==> config.mk <==
export PLATFORM = ihp-sg13g2
export DESIGN_NAME = instr_decode
export DESIGN_NICKNAME = d
export VERILOG_FILES = /design/src/rtl/instr_decode.sv
export SDC_FILE = /design/constraint.sdc
export NUM_CORES = 1
export LEC_CHECK = 0
export ABC_AREA = 1
export BUFFER_PORTS_ARGS = -buffer_cell sg13g2_buf_2
export CAP_MARGIN = 20
export CORE_AREA = 25 25 93 96
export CTS_BUF_LIST = sg13g2_buf_8 sg13g2_buf_16
export DETAILED_ROUTE_END_ITERATION = 16
export DIE_AREA = 0 0 118 121
export PLACE_DENSITY = 0.77
export SKIP_LAST_GASP = 1
export SLEW_MARGIN = 30
export SYNTH_ARGS = -nofsm -noshare
export SYNTH_HDL_FRONTEND = slang
export SYNTH_SLANG_ARGS = --single-unit
==> constraint.sdc <==
create_clock -name clk -period 2.65 [get_ports clk]
set_clock_uncertainty 0.15 [all_clocks]
set_input_delay 0.53 -clock clk [delete_from_list [all_inputs] [get_ports clk]]
set_output_delay 0.53 -clock clk [all_outputs]
set_load 0.05 [all_outputs]
==> src/rtl/instr_decode.sv <==
// -----------------------------------------------------------------------------
// instr_decode
// Decodes SPI command frames into register-file read/write strobes.
// A frame is one command byte followed by one data byte (write) or one dummy
// byte (read). Any further bytes in the frame are ignored until chip select
// drops.
//
// Command byte: [7] rw (1 write, 0 read), [6] byte select (1 low, 0 high),
//               [5:0] base address. A high-byte access targets base+1 mod 64.
//
// Ports
//   clk          in   system clock, rising edge
//   rst          in   synchronous active-high reset
//   frame_active in   SPI chip select asserted; low aborts the transaction
//   byte_sync    in   one-cycle pulse, data_in valid
//   data_in      in   [7:0] byte received from the SPI bridge
//   data_out     out  [7:0] byte to shift out on MISO during the next SPI byte
//   read         out  one-cycle register-file read strobe
//   write        out  one-cycle register-file write strobe
//   addr         out  [5:0] register-file byte address
//   data_read    in   [7:0] register-file read data, valid the cycle after read
//   data_write   out  [7:0] register-file write data, valid while write is high
// -----------------------------------------------------------------------------
module instr_decode (
  input  logic       clk,
  input  logic       rst,
  input  logic       frame_active,
  input  logic       byte_sync,
  input  logic [7:0] data_in,
  output logic [7:0] data_out,
  output logic       read,
  output logic       write,
  output logic [5:0] addr,
  input  logic [7:0] data_read,
  output logic [7:0] data_write
);

  localparam int unsigned AW = 6;
  localparam int unsigned DW = 8;
  localparam int unsigned SW = 2;

  localparam logic [SW-1:0] ST_CMD   = 2'd0;
  localparam logic [SW-1:0] ST_WDATA = 2'd1;
  localparam logic [SW-1:0] ST_RDATA = 2'd2;
  localparam logic [SW-1:0] ST_DRAIN = 2'd3;

  logic [SW-1:0] state_q,      state_d;
  logic [AW-1:0] addr_q,       addr_d;
  logic          read_q,       read_d;
  logic          write_q,      write_d;
  logic          rd_pend_q,    rd_pend_d;
  logic [DW-1:0] data_write_q, data_write_d;
  logic [DW-1:0] data_out_q,   data_out_d;

  // Effective address of a command byte; the 6-bit add wraps modulo 64.
  logic [AW-1:0] eff_addr_c;
  assign eff_addr_c = data_in[6] ? data_in[AW-1:0]
                                 : AW'(data_in[AW-1:0] + AW'(1));

  // State and output registers.
  always_ff @(posedge clk) begin
    if (rst) begin
      state_q      <= ST_CMD;
      addr_q       <= '0;
      read_q       <= 1'b0;
      write_q      <= 1'b0;
      rd_pend_q    <= 1'b0;
      data_write_q <= '0;
      data_out_q   <= '0;
    end else begin
      state_q      <= state_d;
      addr_q       <= addr_d;
      read_q       <= read_d;
      write_q      <= write_d;
      rd_pend_q    <= rd_pend_d;
      data_write_q <= data_write_d;
      data_out_q   <= data_out_d;
    end
  end

  // Next-state and strobe generation.
  always_comb begin
    state_d      = state_q;
    addr_d       = addr_q;
    read_d       = 1'b0;
    write_d      = 1'b0;
    data_write_d = data_write_q;
    data_out_d   = data_out_q;
    // data_read is valid the cycle after the read strobe; capture it then.
    rd_pend_d    = read_q;
    if (rd_pend_q) begin
      data_out_d = data_read;
    end

    // Chip select low wins over a coincident byte_sync: byte is discarded.
    if (!frame_active) begin
      state_d = ST_CMD;
    end else if (byte_sync) begin
      case (state_q)
        ST_CMD: begin
          addr_d = eff_addr_c;
          if (data_in[7]) begin
            state_d = ST_WDATA;
          end else begin
            state_d = ST_RDATA;
            read_d  = 1'b1;
          end
        end
        ST_WDATA: begin
          write_d      = 1'b1;
          data_write_d = data_in;
          state_d      = ST_DRAIN;
        end
        ST_RDATA: begin
          state_d = ST_DRAIN;
        end
        ST_DRAIN: begin
          state_d = ST_DRAIN;
        end
        default: begin
          state_d = ST_CMD;
        end
      endcase
    end
  end

  assign data_out   = data_out_q;
  assign read       = read_q;
  assign write      = write_q;
  assign addr       = addr_q;
  assign data_write = data_write_q;

endmodule
==> results_dict.tcl, run 1 <==
set metrics [dict create \
    status "finished, final reports clean" \
    layout_common_cells "buf_2, dfrbpq_1, tiehi" \
    ir_worst_vdd_mv 4.441 \
    post-route-util 0.6310 \
    postCtsSetupBuffers 0 \
    grt_pass1_vias 1054 \
    synth-compound-area-share 0.2032 \
    synthCells 131 \
    drt-metal2-wl_um 2465 \
    grt_pass1_wl_um 6775 \
    antenna_found_initial 0 \
    syn_area_per_cell_sq_um 16.70 \
    min_path_cells 1 \
    clock_latency_ns 0.14 \
    cp-start-kind "input pin" \
    cp-end-kind "register" \
    fill_cells 240 \
    cap_viol_max_count 0 \
    metal4RoutedLength_um 24 \
    grt_max_degree 9 \
    synth_xor_area_frac 0.01990 \
    start_util 0.4786 \
    dp.cells 200 \
    antenna_left 0 \
    synth-simple-area-share 0.07629 \
    totalPowerFinal_uw 876.7 \
    timing.rr.start "state_q[0]$_SDFFE_PP0P_" \
    hold_viol_final 0 \
    cts_buffer_depth 2 \
    min_period_over_period 0.5390 \
    power.leakage_nw 119.8 \
    ys_warn_count 1 \
    taps 0 \
    synth.distinct_cells 19 \
    area_growth_pct 31.84 \
    holdWs_ns 0.1248 \
    drc 0 \
    h-tree-depth 2 \
    cts.clk_slew.worst_paths_ns 0.03 \
    viasPerCell 4.985 \
    seqPwrFrac 0.652 \
    hold_class "reg2reg" \
    seq_area_frac_synth 0.6045 \
    power_frac_clock 0.268 \
    path_cells "buf_2, inv_4, nand3_1, nor3_2, nand2_1, nand2_1, nor2b_2, nor2b_2" \
    place_congestion 0.5552 \
    vias 1027 \
    cts.sinks 27 \
    grt_usage 0.04460 \
    reg2reg_depth 6 \
    cts_root_buffer "buf_8" \
    synth_area_sq_um 2188 \
    rr_endpoint "addr[3]$_SDFFE_PP0P_" \
    setup_viol 0 \
    tightest_slew_ns 0.2151 \
    rows 18 \
    synth_comb_area_leader "compound AO/OA/AOI/OAI gates" \
    first_pass_iters 3 \
    cts_tree "done" \
    fin_tns_setup_ns 0 \
    p_int_uw 730.8 \
    ys_ff_latch 27 \
    cpLargestDelayFamily "simple AND/OR/NAND/NOR gates" \
    r2r_slack_ns 1.50 \
    io_buffers 43 \
    cts_buffers 5 \
    hold_end "rd_pend_q$_SDFF_PP0_" \
    place_ws_ns 1.089 \
    cts_hold_buf 0 \
    layout_commonest_cell "buf_2" \
    power_frac_comb 0.080 \
    drt_wl_total_um 4587 \
    die-height_um 121 \
    drv_fanout 0 \
    crit_fanout 4 \
    use_metal4 0 \
    diodes 0 \
    nNetsFinal 227 \
    drt_iter0_drc 72 \
    place_area_sq_um 2762 \
    critPathMaxStageDelay_ns 0.20 \
    critPathArrivalTime_ns 1.31 \
    drive_gt1_frac 0.2524 \
    max_freq_mhz 700.2 \
    path_class "in2reg" \
    hpwl_um 3875 \
    min_from "read$_SDFF_PP0_" \
    crit_slowest_cell "nor3_2" \
    grtUsagemetal2 0.1141 \
    final_area_sq_um 2885 \
    coreArea_sq_um 4572 \
    overflow 0 \
    dr_wl_metal3_um 2097 \
    path_buf_inv 2 \
    switching_power_uw 145.8 \
    drv_slew 0 \
    rsz0062_at_grt "no" \
    wl_per_cell_um 22.27 \
    min_period_ns 1.428 \
    final_cells 206 \
    slew_headroom 0.9142 \
    cp.required_ns 2.53 \
    io_pins 44 \
    netSwitchingFraction 0.1663 \
    power.density_nw_per_um2 303.9 \
    die_area_sq_um 14280 \
    gr-usage-metal3 0.07012 \
    synthMuxAreaShare 0 \
    grt_most_used_layer "Metal2" \
    die_w_um 118 \
    cts-resized-gates 0 \
    worst_slack_ns 1.222 \
]
==> cell type report <==
type	count	area (sq um)	share of cell area
clock buffers	5	117.9	0.04088
clock inverters	1	5.443	0.001887
inverters	26	147.0	0.05094
multi-input cells	70	655.0	0.2270
flip-flops and latches	27	1323	0.4585
tie cells	27	196.0	0.06792
repair buffers	50	440.9	0.1528
==> power groups by stage <==
stage                     Clock (mW)  Sequential (mW)  Combinational [mW]
after floorplan                    0            0.593              0.0258
after global placement             0            0.576              0.0685
after detailed placement           0            0.577              0.0703
after CTS                      0.240            0.571              0.0706
after global routing           0.254            0.572              0.0775
final                          0.235            0.571              0.0705
==> synth_stat cells <==
master / n / area (sq um)
a21oi_1: 25 / 226.8
nor3_1: 1 / 9.072
nand2b_1: 2 / 18.14
inv_1: 25 / 136.1
tiehi: 1 / 7.258
inv_4: 1 / 10.89
nor2b_1: 1 / 9.072
nand2_1: 6 / 43.55
nand3b_1: 1 / 12.70
dfrbpq_1: 27 / 1323
nor3_2: 1 / 16.33
o21ai_1: 24 / 217.7
xor2_1: 1 / 14.52
xnor2_1: 2 / 29.03
buf_2: 3 / 27.22
nand3_1: 2 / 18.14
buf_1: 4 / 29.03
nor2_1: 2 / 14.52
nor2b_2: 2 / 25.40
==> flip-flops by register name (all words and copies together) (netlist names) <==
| signal | flops |
|---|---|
| state_q | 2 |
| read | 1 |
| write | 1 |
| addr | 6 |
| data_write | 8 |
| rd_pend_q | 1 |
| data_out | 8 |
==> routing by layer <==
layer,vias up,part of all wire
Metal1,565,-
Metal2,456,0.54
Metal3,6,0.46
Metal4,0,0.0052
Metal5,-,0
==> how the worst max path moves through the flow <==
| stage | startpoint | to | slack (ns) | cells after the start |
|---|---|---|---|---|
| floorplan | data_in[6] | addr[5]$_SDFFE_PP0P_ | 1.33 | 7 |
| global placement | data_in[6] | addr[5]$_SDFFE_PP0P_ | 1.13 | 8 |
| detailed placement | data_in[6] | addr[5]$_SDFFE_PP0P_ | 1.09 | 8 |
| CTS | data_in[6] | addr[5]$_SDFFE_PP0P_ | 1.23 | 8 |
| global route | data_in[6] | addr[5]$_SDFFE_PP0P_ | 1.15 | 8 |
| finish | data_in[6] | addr[5]$_SDFFE_PP0P_ | 1.22 | 8 |
==> worst reg2reg max path, stage delays in order, from the launching register on <==
cell and delay [ns]:
dfrbpq_1 0.19, nor2_1 0.11, nand2_1 0.12, inv_1 0.09, buf_1 0.19, o21ai_1 0.09
a21oi_1 0.08
==> kinds of logic after synthesis <==
kind of cell,count (synthesis)
compound gates,49
buf+inv,33
flops,27
simple gates,18
xor+xnor,3
other cells,1
No activity file was read; power rests on OpenSTA's default activity.
==> inputs of run 2 (changes only) <==
Clock period 2.65 ns to 1.4 ns, I/O delays scaled along.
==> run 2 against run 1 <==
Highest routed layer unchanged; count of clock-buffer cells in the layout is the same; die area stayed put; sequential cell count unchanged; largest cell class unchanged; utilization rose by 0.64 points.
==> results_dict.tcl, run 2 (synthesized netlist as in run 1, its figures left out) <==
set metrics [dict create \
    cts.clk_slew.worst_paths_ns 0.03 \
    setup_viol 0 \
    diodes 0 \
    ir_worst_vdd_mv 4.219 \
    postCtsSetupBuffers 0 \
    die_area_sq_um 14280 \
    power_frac_clock 0.269 \
    clock_latency_ns 0.14 \
    cts_root_buffer "buf_8" \
    power.leakage_nw 117.5 \
    cts_buffer_depth 2 \
    grt_usage 0.04829 \
    drc 0 \
    critPathArrivalTime_ns 1.03 \
    hold_class "reg2reg" \
    io_pins 44 \
    die-height_um 121 \
    p_int_mw 1.384 \
    crit_fanout 8 \
    drt_wl_total_um 4712 \
    cts-resized-gates 0 \
    multiInputGateArea_sq_um 655.0 \
    drive_gt1_frac 0.2476 \
    min_period_ns 1.158 \
    grt_max_degree 9 \
    netSwitchingFraction 0.1691 \
    antenna_left 0 \
    dr_wl_metal3_um 1977 \
    cap_viol_max_count 0 \
    hpwl_um 3991 \
    overflow 0 \
    rsz0062_at_grt "no" \
    timing.rr.start "state_q[0]$_SDFFE_PP0P_" \
    drv_fanout 0 \
    grt_pass1_wl_um 7192 \
    start_util 0.4786 \
    min_path_cells 1 \
    seqPwrFrac 0.649 \
    dr.max_layer_used "Metal4" \
    power.density_nw_per_um2 571.8 \
    layout_common_cells "buf_2, dfrbpq_1, tiehi" \
    wl_per_cell_um 22.44 \
    cp-start-kind "register" \
    cts_tree "done" \
    tightest_slew_ns 0.1768 \
    first_pass_iters 4 \
    min_from "read$_SDFF_PP0_" \
    drt_iter0_drc 54 \
    vias 1060 \
    antenna_found_initial 0 \
    coreArea_sq_um 4572 \
    max_freq_mhz 863.8 \
    rows 18 \
    cts_hold_buf 0 \
    grt_pass1_vias 1068 \
    io_buffers 43 \
    reg2reg_depth 6 \
    h-tree-depth 2 \
    cp-end-kind "register" \
    min_period_over_period 0.8269 \
    path_class "reg2reg" \
    layout_commonest_cell "buf_2" \
    metal4RoutedLength_um 109 \
    power_frac_comb 0.082 \
    viasPerCell 5.048 \
    holdWs_ns 0.1257 \
    cp.required_ns 1.27 \
    place_congestion 0.5529 \
    cts_buffers 5 \
    slew_headroom 0.9295 \
    cts.sinks 27 \
    area_growth_pct 33.17 \
    taps 0 \
    nNetsFinal 231 \
    drt-metal2-wl_um 2624 \
    drv_slew 0 \
    fill_cells 247 \
    register_area_sq_um 1323 \
    hold_viol_final 0 \
    fin_tns_setup_ns 0 \
    status "finished, final reports clean" \
    die_w_um 118 \
    switching_power_uw 281.8 \
    cp-startpoint "state_q[0]$_SDFFE_PP0P_" \
]
==> run 2: per-stage QoR <==
step	cells	total power, mW	utilization	cell area [sq um]	worst slack (ns)
6_report	210	1.666	0.6373	2914	0.2423
5_1_grt	210	1.724	0.6373	2914	0.1283
4_1_cts	210	1.677	0.6373	2914	0.2365
3_5_place_dp	204	1.227	0.6103	2791	0.1418
3_3_place_gp	204	1.220	0.6103	2791	0.2219
2_1_floorplan	157	1.172	-	2377	0.3283
==> run 2: final cells by class <==
type,count,share of cell area
timing repair buffer,54,0.1613
sequential,27,0.4539
inverter,26,0.05044
clock inverter,1,0.001868
multi-input combinational,70,0.2248
clock buffer,5,0.04047
tie,27,0.06725
==> run 2: power groups by stage <==
| stage | Clock [mW] | Combinational (mW) | Sequential, mW |
|---|---|---|---|
| floorplan | 0 | 0.0489 | 1.12 |
| global placement | 0 | 0.130 | 1.09 |
| detailed placement | 0 | 0.135 | 1.09 |
| CTS | 0.460 | 0.135 | 1.08 |
| global route | 0.491 | 0.150 | 1.08 |
| finish | 0.449 | 0.136 | 1.08 |
==> run 2: critical path, cell delays in order (launching register included) <==
cell and delay, ns:
dfrbpq_1 0.19, nor2_1 0.13, nand2_1 0.12, inv_1 0.09, buf_1 0.18, o21ai_1 0.09
a21oi_1 0.08
==> run 2: worst paths after layout <==
| path | slack [ns] | to |
|---|---|---|
| setup / recovery | 0.24 | addr[0]$_SDFFE_PP0P_ |
| hold / removal | 0.13 | rd_pend_q$_SDFF_PP0_ |
| setup reg to reg | 0.24 | addr[0]$_SDFFE_PP0P_ |
| hold reg to reg | 0.13 | rd_pend_q$_SDFF_PP0_ |
==> run 2: per-layer routing <==
| layer | track usage | vias to the layer above |
|---|---|---|
| Metal5 | 0 | - |
| Metal2 | 0.1354 | 465 |
| Metal4 | 0 | 0 |
| Metal3 | 0.06712 | 19 |
| Metal1 | - | 576 |
